**config.mk**
```make
export PLATFORM = ihp-sg13g2
export DESIGN_NAME = mdu
export DESIGN_NICKNAME = d
export VERILOG_FILES = /design/src/rtl/npc_pkg.sv /design/src/rtl/mdu_core.sv /design/src/rtl/mdu.sv
export SDC_FILE = /design/constraint.sdc
export NUM_CORES = 1
export LEC_CHECK = 0
export BUFFER_PORTS_ARGS = -buffer_cell sg13g2_buf_2
export CAP_MARGIN = 20
export CORE_ASPECT_RATIO = 0.75
export CORE_UTILIZATION = 50
export DETAILED_ROUTE_END_ITERATION = 7
export PLACE_DENSITY = 0.67
export SYNTH_ARGS = -nofsm -noshare
export SYNTH_HDL_FRONTEND = slang
export SYNTH_SLANG_ARGS = --single-unit
```
**constraint.sdc**
```tcl
create_clock -name clk -period 4.3 [get_ports clk]
set_input_delay 0.86 -clock clk [delete_from_list [all_inputs] [get_ports clk]]
set_output_delay 0.86 -clock clk [all_outputs]
set_load 0.02 [all_outputs]
```
**src/rtl/npc_pkg.sv**
```systemverilog
// Shared decode constants for the RV32IM execute stage and the mdu FSM state type.
package npc_pkg;

  localparam logic [4:0] ALU_MUL   = 5'd17;
  localparam logic [4:0] ALU_MULH  = 5'd18;
  localparam logic [4:0] ALU_MULHU = 5'd19;
  localparam logic [4:0] ALU_DIV   = 5'd20;
  localparam logic [4:0] ALU_DIVU  = 5'd21;
  localparam logic [4:0] ALU_REM   = 5'd22;
  localparam logic [4:0] ALU_REMU  = 5'd23;

  typedef enum logic [1:0] {
    ST_IDLE = 2'd0,
    ST_CALC = 2'd1,
    ST_DONE = 2'd2
  } mdu_state_e;

  function automatic logic is_mdu_op(input logic [4:0] op);
    return (op >= ALU_MUL) && (op <= ALU_REMU);
  endfunction

  function automatic logic is_div_op(input logic [4:0] op);
    return (op >= ALU_DIV) && (op <= ALU_REMU);
  endfunction

endpackage

```
**src/rtl/mdu_core.sv**
```systemverilog
// Iterative datapath shared by shift-add multiply and restoring divide.
// hi/lo form the 64-bit product, or remainder/quotient when dividing.
module mdu_core
  import npc_pkg::*;
(
  input  logic        clk,
  input  logic        rst,
  input  logic        load,
  input  logic        step,
  input  logic        is_div,
  input  logic [31:0] a,
  input  logic [31:0] b,
  output logic [31:0] hi_nxt,
  output logic [31:0] lo_nxt
);

  logic [31:0] hi_r;
  logic [31:0] lo_r;
  logic [31:0] b_r;
  logic        div_r;
  logic [32:0] sum_s;
  logic [32:0] shifted_s;
  logic [32:0] diff_s;

  // one iteration of either algorithm, chosen by the latched op kind
  always_comb begin
    sum_s     = {1'b0, hi_r} + (lo_r[0] ? {1'b0, b_r} : 33'd0);
    shifted_s = {hi_r, lo_r[31]};
    diff_s    = shifted_s - {1'b0, b_r};
    if (div_r) begin
      if (!diff_s[32]) begin
        hi_nxt = diff_s[31:0];
        lo_nxt = {lo_r[30:0], 1'b1};
      end else begin
        hi_nxt = shifted_s[31:0];
        lo_nxt = {lo_r[30:0], 1'b0};
      end
    end else begin
      hi_nxt = sum_s[32:1];
      lo_nxt = {sum_s[0], lo_r[31:1]};
    end
  end

  // working registers: load seeds them, step advances one iteration
  always_ff @(posedge clk) begin
    if (rst) begin
      hi_r  <= 32'd0;
      lo_r  <= 32'd0;
      b_r   <= 32'd0;
      div_r <= 1'b0;
    end else if (load) begin
      hi_r  <= 32'd0;
      lo_r  <= a;
      b_r   <= b;
      div_r <= is_div;
    end else if (step) begin
      hi_r  <= hi_nxt;
      lo_r  <= lo_nxt;
    end else begin
      hi_r  <= hi_r;
      lo_r  <= lo_r;
    end
  end

endmodule

```
**src/rtl/mdu.sv**
```systemverilog
// RV32IM multiply/divide unit: handshake FSM, iteration counter,
// divide special cases and sign fixup around the iterative mdu_core.
module mdu
  import npc_pkg::*;
(
  input  logic        clk,
  input  logic        rst,
  input  logic        in_valid,
  output logic        in_ready,
  input  logic [4:0]  alu_op,
  input  logic [31:0] src1,
  input  logic [31:0] src2,
  input  logic        flush,
  output logic        out_valid,
  input  logic        out_ready,
  output logic [31:0] result,
  output logic        busy
);

  mdu_state_e  state_r;
  mdu_state_e  state_nxt_s;
  logic [5:0]  cnt_r;
  logic [4:0]  op_r;
  logic        neg_r;
  logic        sign1_r;
  logic [31:0] result_r;

  logic        accept_s;
  logic        signed_op_s;
  logic        sign1_s;
  logic        sign2_s;
  logic [31:0] mag1_s;
  logic [31:0] mag2_s;
  logic        div_zero_s;
  logic        ovf_s;
  logic        special_s;
  logic [31:0] special_val_s;
  logic        last_s;
  logic [31:0] hi_nxt_s;
  logic [31:0] lo_nxt_s;
  logic [63:0] prod_fix_s;
  logic [31:0] fix_s;

  assign in_ready  = (state_r == ST_IDLE) && !rst;
  assign out_valid = (state_r == ST_DONE);
  assign busy      = (state_r != ST_IDLE);
  assign result    = result_r;

  assign accept_s    = in_valid && in_ready && is_mdu_op(alu_op) && !flush;
  assign signed_op_s = (alu_op == ALU_MUL) || (alu_op == ALU_MULH) ||
                       (alu_op == ALU_DIV) || (alu_op == ALU_REM);
  assign sign1_s     = signed_op_s && src1[31];
  assign sign2_s     = signed_op_s && src2[31];
  assign mag1_s      = sign1_s ? (32'd0 - src1) : src1;
  assign mag2_s      = sign2_s ? (32'd0 - src2) : src2;
  assign div_zero_s  = is_div_op(alu_op) && (src2 == 32'd0);
  assign ovf_s       = ((alu_op == ALU_DIV) || (alu_op == ALU_REM)) &&
                       (src1 == 32'h8000_0000) && (src2 == 32'hFFFF_FFFF);
  assign special_s   = div_zero_s || ovf_s;
  assign last_s      = (state_r == ST_CALC) && (cnt_r == 6'd31);

  // dividend/multiplier goes in lo, divisor/multiplicand in the adder operand
  mdu_core u_core (
    .clk    (clk),
    .rst    (rst),
    .load   (accept_s),
    .step   (state_r == ST_CALC),
    .is_div (is_div_op(alu_op)),
    .a      (is_div_op(alu_op) ? mag1_s : mag2_s),
    .b      (is_div_op(alu_op) ? mag2_s : mag1_s),
    .hi_nxt (hi_nxt_s),
    .lo_nxt (lo_nxt_s)
  );

  // results that bypass iteration
  always_comb begin
    special_val_s = 32'hFFFF_FFFF;
    if (div_zero_s) begin
      if ((alu_op == ALU_REM) || (alu_op == ALU_REMU)) begin
        special_val_s = src1;
      end else begin
        special_val_s = 32'hFFFF_FFFF;
      end
    end else if (ovf_s) begin
      special_val_s = (alu_op == ALU_REM) ? 32'd0 : 32'h8000_0000;
    end else begin
      special_val_s = 32'hFFFF_FFFF;
    end
  end

  // sign fixup of the final iteration's value
  always_comb begin
    prod_fix_s = neg_r ? (64'd0 - {hi_nxt_s, lo_nxt_s}) : {hi_nxt_s, lo_nxt_s};
    case (op_r)
      ALU_MUL:            fix_s = prod_fix_s[31:0];
      ALU_MULH, ALU_MULHU: fix_s = prod_fix_s[63:32];
      ALU_DIV:            fix_s = neg_r ? (32'd0 - lo_nxt_s) : lo_nxt_s;
      ALU_REM:            fix_s = sign1_r ? (32'd0 - hi_nxt_s) : hi_nxt_s;
      ALU_REMU:           fix_s = hi_nxt_s;
      default:            fix_s = lo_nxt_s;
    endcase
  end

  // next-state logic; flush overrides every transition
  always_comb begin
    state_nxt_s = state_r;
    case (state_r)
      ST_IDLE: begin
        if (accept_s) begin
          state_nxt_s = special_s ? ST_DONE : ST_CALC;
        end else begin
          state_nxt_s = ST_IDLE;
        end
      end
      ST_CALC: state_nxt_s = (cnt_r == 6'd31) ? ST_DONE : ST_CALC;
      ST_DONE: state_nxt_s = out_ready ? ST_IDLE : ST_DONE;
      default: state_nxt_s = ST_IDLE;
    endcase
    if (flush) begin
      state_nxt_s = ST_IDLE;
    end else begin
      state_nxt_s = state_nxt_s;
    end
  end

  // state, counter, latched operation context and result register
  always_ff @(posedge clk) begin
    if (rst) begin
      state_r  <= ST_IDLE;
      cnt_r    <= 6'd0;
      op_r     <= 5'd0;
      neg_r    <= 1'b0;
      sign1_r  <= 1'b0;
      result_r <= 32'd0;
    end else begin
      state_r <= state_nxt_s;
      cnt_r   <= ((state_r == ST_CALC) && !flush) ? (cnt_r + 6'd1) : 6'd0;
      if (accept_s) begin
        op_r    <= alu_op;
        neg_r   <= sign1_s ^ sign2_s;
        sign1_r <= sign1_s;
      end
      if (accept_s && special_s) begin
        result_r <= special_val_s;
      end else if (last_s && !flush) begin
        result_r <= fix_s;
      end
    end
  end

endmodule

```
==> results summary, run 1 <==
After synthesis the netlist holds a flip-flop and latch count of 144. The worst slew margin relative to its limit is between 70% and 80%. In this run the critical register-to-register path is launched from u_core.hi_r[10]$_SDFFE_PP0P_. The first-pass GRT wire length is roughly 140 mm.

After global routing the overflow that remains totals 0. Summed over all nets, the half-perimeter wirelength after detailed placement is approximately 80 mm. At the pin with the least slew margin, the transition time is approximately 600 ps. The Metal3 wire length came out at 46.5 mm.

The unique cell type count in the Yosys netlist is 39. The number of nets in the layout is approximately 3.2k. Once detail routing completed, the nets flagged for antenna violations numbered 0.

The static leakage is between 2000 and 2500 nW. The global router's overall resource usage came out at 13.9%. The quantity of gates resized following cts came out at 0.

For this run, the share of the core covered by cells in the final layout is 55.6%. The fraction of final layout cells with drive strength greater than 1 is 6.98%. The number of max-capacitance violations reported came out at 0. For this design, the slowest cell found on the critical path is sg13g2_nor2_1. After the first detailed-routing iteration, the DRC count stood at about 1.5k. The number of pins with negative max-slew slack in the final report came out at 0. After detailed routing, the average wire length per cell comes to 30.1 um. Clock skew on the completed layout was measured at 13.9 ps. The repair_antennas step left the layout with diodes totalling 0. The launch point of the critical path is src2[0]. The H-tree was split into 5 levels.

The run finished, with violations left. The signal on the critical path passes through buf_2, or4_1, nor4_2, nand4_1, nor4_2, nand3_1, or2_1, nor4_2, and4_1, and2_1, nand3_1, or4_1, nor2_1, o21ai_1, a21oi_1, a21oi_1, nor2_1. For the worst setup path, the data arrival time is ~4200 ps. The part of the cycle the worst path needs is between 90 and 100%. The count of fill cells added during filler insertion is approximately 4.0k. For this block, wires on Metal2 add up to just over 40 mm. The highest cell delay on the worst timing path came out at 350 ps. The number of setup buffers added after CTS is 0. The starting density of the core came out at approximately half. The sum of negative setup slack is 0 ps. The wire length after detailed routing came out at around 96 mm.

Data on the critical path is required at its endpoint by 4480 ps. The final number of hold-violating endpoints is 0. The average via count per standard cell came out at 6.72. The number of CTS-inserted buffers came out at between 40 and 50.

In this run the standard cell core region covers between 60000 and 70000 um^2. The number of max-fanout violations in the final report came out at 1. The worst IR drop on VDD is about 3200 uV. The top achievable clock speed is about 0.25 GHz. The via count of the first global-routing pass came out at 20.8k.

The most used flip-flop cell after synthesis is sg13g2_dfrbpq_1. The critical path class is in2reg. The slack of the worst reg-to-reg path came out at 320 ps.

TritonCTS built the clock tree. The die footprint is between 80000 and 90000 um^2. The width of the chip is 336 um. Setup violations remaining at the end of the flow were counted as 0.

The power density over the cells is approximately 130 nW/um^2. The clock sink total is around 140. The element type at the critical path end is a flop.

The most prevalent standard cell on the critical path is sg13g2_nor4_2. The clock slew at the register clock pins of the worst setup and hold paths came out at about 20 ps. The mean instance size in the synthesized netlist came out at 11.6 um^2. The number of antenna violations at the first check in global routing is 0. The worst setup path is launched from an input port.

The number of rows created at floorplan is 59. The quantity of hold-fixing buffers added after cts is 0. The final reports fail on fanout limit. The total DRC errors in the routed layout came out at 0. Clock latency on the worst-skew pair, taken at its later pin, is roughly 300 ps. The chip height came out at 260 um. Entering global routing, the biggest net connects 17 pins. The clock root buffer master is sg13g2_buf_16. Setup repair after global routing left no endpoint under its margin. The buffer levels on the longest clock path came out at 3. The total iterations of the first detailed-routing run came out at 5.

The routed layout has ~21k vias. The gate count of the mapped netlist is 2924. The part of the Yosys area used for sequential elements is between 20% and 30%. The tap cell count came out at 0.

The class of the worst hold path is reg2reg. Input and output buffers added on the ports amount to ~110. The number of primary I/O pins is approximately 110. The cell area after synthesis came out at between 30000 and 40000 um^2. The congestion estimate from routability-driven global placement came to approximately 0.61.

Compared with the post-synthesis result, the final layout area differs by 9.79%. The number of warning messages in the yosys log is 1. The maximum net fanout on the critical path came out at 6. The startpoint identified for the worst hold timing path is op_r[3]$_SDFFE_PP0P_. The post-route minimum period came out at about 4000 ps. Detailed routing placed a total of between 6 and 7 mm of wire on Metal4.
## metrics by stage
stage               power [W]  cells  worst slack (ps)  instance area [um^2]  hold slack [ps]
floorplan             0.00230   3067               652                 34900              259
global placement      0.00243   3116               220                 34900              268
detailed placement    0.00244   3116               159                 34900              272
CTS                   0.00473   3181               345                 37200              280
global route          0.00486   3182              2.85                 37200              300
finish                0.00475   3182               293                 37200              297
## final timing paths
path,end,cells past startpoint
max,result[0]$_SDFFE_PP0P_,17
min,op_r[3]$_SDFFE_PP0P_,1
max reg2reg,result[18]$_SDFFE_PP0P_,23
min reg2reg,op_r[3]$_SDFFE_PP0P_,1
## power by group
group / switching, W / internal [W]
sequential: 0.0000107 / 0.00183
clock: 0.000630 / 0.00166
combinational: 0.000382 / 0.000227
## cells in the final DEF, fill, tap and decap left out, types with 3 or more instances in the layout
cell,n
sg13g2_a21o_1,53
sg13g2_a21oi_1,299
sg13g2_a221oi_1,64
sg13g2_a22oi_1,49
sg13g2_and2_1,77
sg13g2_and3_1,31
sg13g2_and4_1,31
sg13g2_buf_1,302
sg13g2_buf_16,49
sg13g2_buf_2,132
sg13g2_buf_4,3
sg13g2_buf_8,5
sg13g2_dfrbpq_1,144
sg13g2_inv_1,98
sg13g2_mux2_1,77
sg13g2_nand2_1,274
sg13g2_nand2b_1,76
sg13g2_nand2b_2,5
sg13g2_nand3_1,105
sg13g2_nand3b_1,18
sg13g2_nand4_1,71
sg13g2_nor2_1,403
sg13g2_nor2b_1,53
sg13g2_nor3_1,96
sg13g2_nor3_2,7
sg13g2_nor4_1,35
sg13g2_nor4_2,13
sg13g2_o21ai_1,229
sg13g2_or2_1,48
sg13g2_or3_1,17
sg13g2_or4_1,13
sg13g2_tiehi,144
sg13g2_xnor2_1,103
sg13g2_xor2_1,50
## kinds of logic after synthesis
group	Yosys count	share of synthesized area, %
buffers and inverters	475	11.9
flip-flops	144	20.8
XOR/XNOR	153	6.56
other	1	0.0214
AO/OA/AOI/OAI	696	20.5
AND/OR/NAND/NOR	1378	36.0
multiplexers	77	4.13
## Yosys cell counts, types with 64 or more instances
| cell type | n | area [um^2] |
|---|---|---|
| sg13g2_o21ai_1 | 229 | 2080 |
| sg13g2_nand2_1 | 274 | 1990 |
| sg13g2_buf_1 | 265 | 1920 |
| sg13g2_nand2b_1 | 76 | 689 |
| sg13g2_inv_1 | 82 | 446 |
| sg13g2_and2_1 | 77 | 699 |
| sg13g2_buf_2 | 76 | 689 |
| sg13g2_nor2_1 | 403 | 2920 |
| sg13g2_a221oi_1 | 64 | 929 |
| sg13g2_a21oi_1 | 299 | 2710 |
| sg13g2_nand4_1 | 71 | 773 |
| sg13g2_nand3_1 | 105 | 953 |
| sg13g2_mux2_1 | 77 | 1400 |
| sg13g2_nor3_1 | 96 | 871 |
| sg13g2_xnor2_1 | 103 | 1500 |
| sg13g2_dfrbpq_1 | 144 | 7050 |
## sequential cells by signal, indices dropped and copies added (netlist names), 2 cells and up
name / cells
u_core.lo_r: 32
cnt_r: 6
op_r: 5
u_core.hi_r: 32
state_r: 2
u_core.b_r: 32
result: 32
## critical path: cells and delay by family
kind | cells | cell delay [ps]
AOI/OAI and AO/OA | 3 | 470
buffers and inverters | 1 | 90
and+or+nand+nor | 13 | 2780
## layout make-up
| class | count | area, um^2 | area share, % |
|---|---|---|---|
| clock inverter | 16 | 87.1 | 0.234 |
| tie | 144 | 1050 | 2.81 |
| sequential | 144 | 7050 | 19.0 |
| inverter | 83 | 454 | 1.22 |
| clock buffer | 49 | 2220 | 5.98 |
| timing repair buffer | 442 | 3550 | 9.55 |
| multi-input combinational | 2304 | 22800 | 61.2 |
## per-layer routing
layer | part of all wire, % | up-vias | track usage [%]
Metal3 | 49 | 1018 | 25.1
Metal1 | - | 10400 | -
Metal4 | 6.4 | 88 | 0.815
Metal2 | 43 | 9879 | 28.7
Metal5 | 2.2 | - | 0.998
Note: power is estimated with default switching activity, not from simulation.
==> run 2, diff against run 1 <==
- clock period: 4.3 -> 4.6 ns (I/O delays scaled with it)
==> run 2 against run 1 <==
  * Register-to-register slack better by 120 ps
  * Global-route usage hardly changed
  * The flow still finishes with violations (fanout limit)
  * Combinational power is 8.5% lower
  * First-iteration DRC count is 6.7% higher
  * Clock skew is 4.7 ps higher
  * Critical endpoint is now result[5]$_SDFFE_PP0P_
==> results summary, run 2 (same netlist as run 1, synthesis figures left out) <==
The number of nets with antenna violations after routing is 0 (unchanged). The placer's final routability congestion estimate is 0.609 (about the same). The critical path's slowest cell is sg13g2_nor2_1.

The average via count per standard cell came out at 6.74 (+0.25%). The clock sink total is 144 (unchanged). The post-route minimum period came out at around 4200 ps. The part of the cycle the worst path needs is 92.3%.

The post-layout total power is 0.00443 W (-6.7%). The kind of cell with the highest combined delay along the critical path is simple AND/OR/NAND/NOR gates. The first-pass GRT wire length came out at 143 mm (-0.14%).

The total iterations of the first detailed-routing run came out at 5 (unchanged). The quantity of gates resized following cts is 0 (unchanged). Based on the critical path, the design can be clocked at up to 0.236 GHz. Setup repair after global routing left no endpoint under its margin. The initial detailed-routing violation count is 1579 (+6.7%). The actual slew at the worst max-slew pin was 647 ps (+31.3 ps). The worst IR drop on VDD is 4370 uV (+35%). The total number of vias came out at 21.3k (-0.60%). The later-pin clock latency in the skew report was 300 ps (about the same). The TritonCTS clock tree is built. The checks that failed: fanout limit. The number of antenna violations at the first check in global routing is 0 (unchanged).

The worst setup path is of the in2reg kind. The growth of design area from synthesis to finish is 9.03%. The buffers plus inverters on the worst setup path was 3 (+2). The starting density of the core came out at 50.6% (unchanged). The clock slew at the register clock pins of the worst setup and hold paths is 20 ps (about the same). The number of primary I/O pins came to 109 (unchanged). The pin count of the biggest net entering global routing came out at 17 (unchanged). The number of diodes added for antenna fixing came out at 0 (unchanged). The H-tree depth came out at 5 (unchanged).

The power density over the cells is 120 nW/um^2 (-6.0%). The placed wire-length estimate after detailed placement is 79.9 mm (-0.11%). The buffer levels on the longest clock path is 3 (unchanged). The number of nets in the layout came to 3215 (-0.83%). In this run the worst hold path is classified as reg2reg. The wire length after detailed routing came out at 95.7 mm (about the same). The number of CTS-inserted buffers came to 49 (unchanged). The number of rows created at floorplan is 59 (unchanged).

The tap cell count was 0 (unchanged). The routed wirelength normalized by instance count is 30.3 um (+0.86%). The fraction of final layout cells with drive strength greater than 1 was 6.72% (-0.26 points). The data arrival time of the critical path came out at 4420 ps (+240 ps). The top cell types in the final layout, fill and taps aside, are sg13g2_nor2_1 (403), sg13g2_a21oi_1 (299), sg13g2_buf_1 (285).

The highest cell delay on the worst timing path was 320 ps (-30 ps). The chip height came out at 260 um (unchanged). The number of setup buffers added after CTS came to 0 (unchanged).

The via count of the first global-routing pass is 20.7k (-0.55%). The worst setup path is launched from an input port. The required time of the critical path was 4770 ps (+290 ps). The setup-violating endpoint count in the final report came out at 0 (unchanged). The total DRC errors in the routed layout came out at 0 (unchanged). The global router's overall resource usage is 13.9% (about the same). The post-layout utilization of the core came out at 55.2% (-0.39 points). The number of max-capacitance violations reported is 0 (unchanged). The count of fill cells added during filler insertion came out at 3988 (+0.83%).

The commonest non-fill, non-tap cell in the layout is sg13g2_nor2_1. The residual overflow from global routing came to 0 (unchanged). The static leakage is 2030 nW (+0.33%). The number of max-fanout violations in the final report is 1 (unchanged). Walking the worst path, the cells encountered are buf_2, or4_1, nor4_2, nand4_1, nor4_2, nand3_1, or2_1, nor4_2, nor2b_1, and3_1, and2_1, a22oi_1, nor2_1, nor2_1, nor2_1, buf_2, buf_1, o21ai_1, a21oi_1.

The worst slew margin relative to its limit came to 74.2% (-1.2 points). The worst setup skew after layout is 18.6 ps (+4.72 ps). The maximum net fanout on the critical path is 8 (+2).

The die footprint is 87400 um^2 (unchanged). The area of the core region came out at 66900 um^2 (unchanged). The tree is rooted in a sg13g2_buf_16. The count of buffers inserted at the top-level ports was 108 (unchanged). The number of pins with negative max-slew slack in the final report is 0 (unchanged). The flow ran to the end, but the final reports show violations. The final number of hold-violating endpoints came out at 0 (unchanged). The sum of negative setup slack is 0 ps (unchanged). The element type at the critical path end is a flop. The width of the chip came out at 336 um (unchanged).

The quantity of hold-fixing buffers added after cts was 0 (unchanged).
==> run 2: cell count changes in the layout (fill, tap and decap cells not counted), sizes merged <==
| cell | before | now |
|---|---|---|
| buf | 491 | 464 |
==> run 2: report_power, final <==
part | internal (W) | switching [W] | total [W]
registers | 0.00171 | 0.00000989 | 0.00172
clock network | 0.00155 | 0.000593 | 0.00215
logic | 0.000203 | 0.000355 | 0.000558
total | 0.00347 | 0.000957 | 0.00443
==> run 2: metal layers <==
layer | GRT usage (%) | wire length [um]
Metal5 | 0.739 | 1680
Metal4 | 0.448 | 5700
Metal3 | 25.1 | 47100
Metal2 | 29.3 | 41200
==> run 2: worst paths after layout <==
check | startpoint | end | slack, ps | cells past startpoint
setup / recovery | src1[0] | result[5]$_SDFFE_PP0P_ | 360 | 19
hold / removal | op_r[3]$_SDFFE_PP0P_ | op_r[3]$_SDFFE_PP0P_ | 280 | 1
setup reg to reg | u_core.b_r[11]$_SDFFE_PP0P_ | result[4]$_SDFFE_PP0P_ | 440 | 22
hold reg to reg | op_r[3]$_SDFFE_PP0P_ | op_r[3]$_SDFFE_PP0P_ | 280 | 1
==> run 2: layout make-up <==
type / instances / area [um^2] / area share [%]
clock inverter: 16 / 87.1 / 0.236
inverter: 83 / 454 / 1.23
timing repair buffer: 415 / 3290 / 8.92
tie: 144 / 1050 / 2.83
sequential: 144 / 7050 / 19.1
clock buffer: 49 / 2220 / 6.02
multi-input combinational: 2304 / 22800 / 61.7
==> run 2: stage by stage <==
stage                     area, um^2  setup slack [ps]  cells  hold slack [ps]
final                          36900               355   3155              285
after global routing           36900               126   3155              292
after CTS                      36900               487   3155              279
after detailed placement       34600               276   3090              271
after global placement         34600               487   3090              269
after floorplan                34900               892   3067              259
==> run 2: worst register-to-register path, stage delays in order, from the launching register on <==
cell             delay [ps]
sg13g2_dfrbpq_1         280
sg13g2_buf_1            190
sg13g2_nand2b_2          90
sg13g2_a221oi_1         180
sg13g2_o21ai_1          160
sg13g2_and2_1           110
sg13g2_a221oi_1         420
sg13g2_nand4_1          220
sg13g2_a221oi_1         270
sg13g2_buf_8            160
sg13g2_buf_1            160
sg13g2_buf_1            110
sg13g2_a21oi_1           60
sg13g2_or4_1            210
sg13g2_buf_1            140
sg13g2_and2_1           120
sg13g2_and2_1            90
sg13g2_a21o_1           110
sg13g2_mux2_1           130
sg13g2_a221oi_1         500
sg13g2_o21ai_1          130
sg13g2_nor2_1           150
sg13g2_nor2_1            70
==> run 3, diff against run 2 <==
- REMOVE_ABC_BUFFERS: not set -> 1
==> run 3 against run 2 <==
  * The flow still finishes with violations (fanout limit)
  * Sequential share of layout area up 0.18 points
  * Cell count down 1.2%
  * Clock skew down 9.0 ps
  * Setup slack better by 13 ps
  * Sequential power about the same
  * Non-clock buffer count down 39
  * Highest routed layer unchanged
  * Largest cell class unchanged
  * Die area unchanged
  * Critical path type is now reg2reg
==> results summary, run 3 (same netlist as run 1, synthesis figures left out) <==
The run finished, with violations left. The checks that failed: fanout limit. The data arrival time of the critical path came to 4410 ps (about the same). The starting density of the core came out at 50.6% (unchanged). In this run the most critical hold path is launched from op_r[3]$_SDFFE_PP0P_. The residual overflow from global routing is 0 (unchanged). The wire length after detailed routing came out at 93.0 mm (-2.8%). The number of cells in the finished layout apart from fillers is 3116 (-1.2%). The quantity of hold-fixing buffers added after cts is 0 (unchanged). In the layout the commonest cells are sg13g2_nor2_1 (403), sg13g2_a21oi_1 (299), sg13g2_nand2_1 (274).

The path with the worst hold slack has its endpoint at op_r[3]$_SDFFE_PP0P_. The area of the core region is 66900 um^2 (unchanged). The part of the cycle the worst path needs is 92.0% (-0.29 points). The total DRC errors in the routed layout is 0 (unchanged). The number of rows created at floorplan is 59 (unchanged).

The static leakage came out at 2060 nW (+1.3%). The number of max-fanout violations in the final report was 1 (unchanged). The via count of the first global-routing pass came out at 20.6k (-0.57%). The number of pins with negative max-slew slack in the final report came out at 0 (unchanged). The number of diodes added for antenna fixing was 0 (unchanged). The final number of hold-violating endpoints is 0 (unchanged). The number of instances on the worst hold path came out at 1 (unchanged). The buffer levels on the longest clock path is 3 (unchanged). The first-pass GRT wire length came out at 140 mm (-1.9%). The placed wire-length estimate after detailed placement came out at 77.1 mm (-3.6%). The routed wirelength normalized by instance count was 29.8 um (-1.6%). The top achievable clock speed is 0.236 GHz (+0.32%). The number of CTS-inserted buffers came out at 49 (unchanged). The actual slew at the worst max-slew pin is 643 ps (-4.19 ps). The total number of vias came out at 21.2k (-0.42%). The global router's overall resource usage is 13.5% (-0.39 points). The critical path is of the reg2reg type. The average via count per standard cell came to 6.80 (+0.83%). The post-route cell area is 36600 um^2 (-0.92%). The initial detailed-routing violation count came out at 1630 (+3.2%). The number of primary I/O pins is 109 (unchanged). The library cell used most frequently in the layout, excluding fill and tap cells, is sg13g2_nor2_1.

The fraction of final layout cells with drive strength greater than 1 came out at 6.39% (-0.33 points). The power density over the cells came to 120 nW/um^2 (+0.34%). The growth of design area from synthesis to finish came out at 8.02%. The placer's final routability congestion estimate came out at 0.571 (-6.4%).

The worst reg-to-reg path cell count came to 20 (-9.1%). Clock tree synthesis selected as its root buffer the cell sg13g2_buf_16. The die footprint is 87400 um^2 (unchanged). The post-placement cell area came out at 34300 um^2 (-0.99%). In this run the critical register-to-register path is captured at result[22]$_SDFFE_PP0P_. The slack of the worst reg-to-reg path is 370 ps (-70 ps). The post-route minimum period is 4230 ps (-13.4 ps). TritonCTS built the clock tree. The width of the chip came out at 336 um (unchanged). The tap cell count came out at 0 (unchanged). The number of placed cells counting well taps was 3051 (-1.3%). The number of antenna violations at the first check in global routing is 0 (unchanged). The clock slew at the register clock pins of the worst setup and hold paths came out at 20 ps (about the same). The clock sink total is 144 (unchanged). The number of nets with antenna violations after routing is 0 (unchanged). The number of nets in the layout is 3176 (-1.2%). The worst setup skew after layout was 9.61 ps (-9.04 ps). The total iterations of the first detailed-routing run is 6 (+1). The worst slew margin relative to its limit is 74.4% (+0.17 points). The maximum net fanout on the critical path came out at 8 (unchanged). Setup repair after global routing left no endpoint under its margin. The count of buffers inserted at the top-level ports is 108 (unchanged).

The later-pin clock latency in the skew report came out at 300 ps (about the same). In this run the critical register-to-register path is launched from u_core.hi_r[1]$_SDFFE_PP0P_. The setup-violating endpoint count in the final report is 0 (unchanged).

The worst IR drop on VDD is 4620 uV (+5.8%). The quantity of gates resized following cts is 0 (unchanged). The required time of the critical path came to 4780 ps (about the same). The number of setup buffers added after CTS is 0 (unchanged). The worst setup path is launched from a flop. The class of the worst hold path is reg2reg. The chip height came out at 260 um (unchanged). The worst setup path is captured at a flop. The pin count of the biggest net entering global routing is 17 (unchanged). The number of max-capacitance violations reported is 0 (unchanged).

The H-tree depth is 5 (unchanged).
==> run 3: cell types whose count changed in the layout (fill, tap and decap cells not counted), sizes merged <==
cell and delta:
buf -39
==> run 3: cell type report <==
class,count,area (um^2)
clock inverters,16,87.1
fillers,3956,30300
clock buffers,49,2220
inverters,83,454
flip-flops and latches,144,7050
repair buffers,376,2950
tie cells,144,1050
multi-input cells,2304,22800
==> run 3: report_power, final <==
| group | internal [W] | switching, W |
|---|---|---|
| registers | 0.00171 | 0.00000978 |
| logic | 0.000187 | 0.000338 |
| clock network | 0.00155 | 0.000600 |
==> run 3: layer usage <==
layer | vias up | GRT usage, % | wire length (um)
Metal3 | 917 | 24.2 | 45500
Metal1 | 10300 | - | -
Metal2 | 9926 | 29.2 | 40700
Metal5 | - | 0.448 | 1010
Metal4 | 54 | 0.361 | 5740
==> run 3: critical path: stages (launching register included) <==
cell and delay, ps:
sg13g2_dfrbpq_1 260, sg13g2_inv_2 90, sg13g2_a221oi_1 360, sg13g2_nor3_2 180, sg13g2_a221oi_1 310, sg13g2_nand4_1 240
sg13g2_and4_1 130, sg13g2_a221oi_1 110, sg13g2_buf_2 170, sg13g2_buf_2 150, sg13g2_mux2_1 200, sg13g2_a22oi_1 160
sg13g2_nand4_1 270, sg13g2_buf_1 220, sg13g2_nor3_2 330, sg13g2_nand3_1 240, sg13g2_nand2_1 90, sg13g2_nand3_1 100
sg13g2_a221oi_1 320, sg13g2_o21ai_1 130, sg13g2_nor2b_1 90
==> run 3: worst max-delay path by stage <==
stage	startpoint	endpoint	slack (ps)	cells past startpoint
floorplan	u_core.hi_r[10]$_SDFFE_PP0P_	result[27]$_SDFFE_PP0P_	-200	17
global placement	src2[0]	result[27]$_SDFFE_PP0P_	480	19
detailed placement	src1[0]	result[25]$_SDFFE_PP0P_	400	20
CTS	u_core.b_r[0]$_SDFFE_PP0P_	result[27]$_SDFFE_PP0P_	520	20
global route	u_core.hi_r[1]$_SDFFE_PP0P_	result[22]$_SDFFE_PP0P_	190	20
finish	u_core.hi_r[1]$_SDFFE_PP0P_	result[22]$_SDFFE_PP0P_	370	20
==> run 3: metrics by stage <==
stage | setup slack [ps] | utilization [%] | setup TNS [ps] | hold WS (ps) | total power (W)
floorplan | -197 | - | -952 | 259 | 0.00206
global placement | 481 | 51.2 | 0 | 269 | 0.00223
detailed placement | 402 | 51.2 | 0 | 271 | 0.00224
CTS | 520 | 54.7 | 0 | 277 | 0.00439
global route | 194 | 54.7 | 0 | 287 | 0.00451
finish | 369 | 54.7 | 0 | 280 | 0.00440
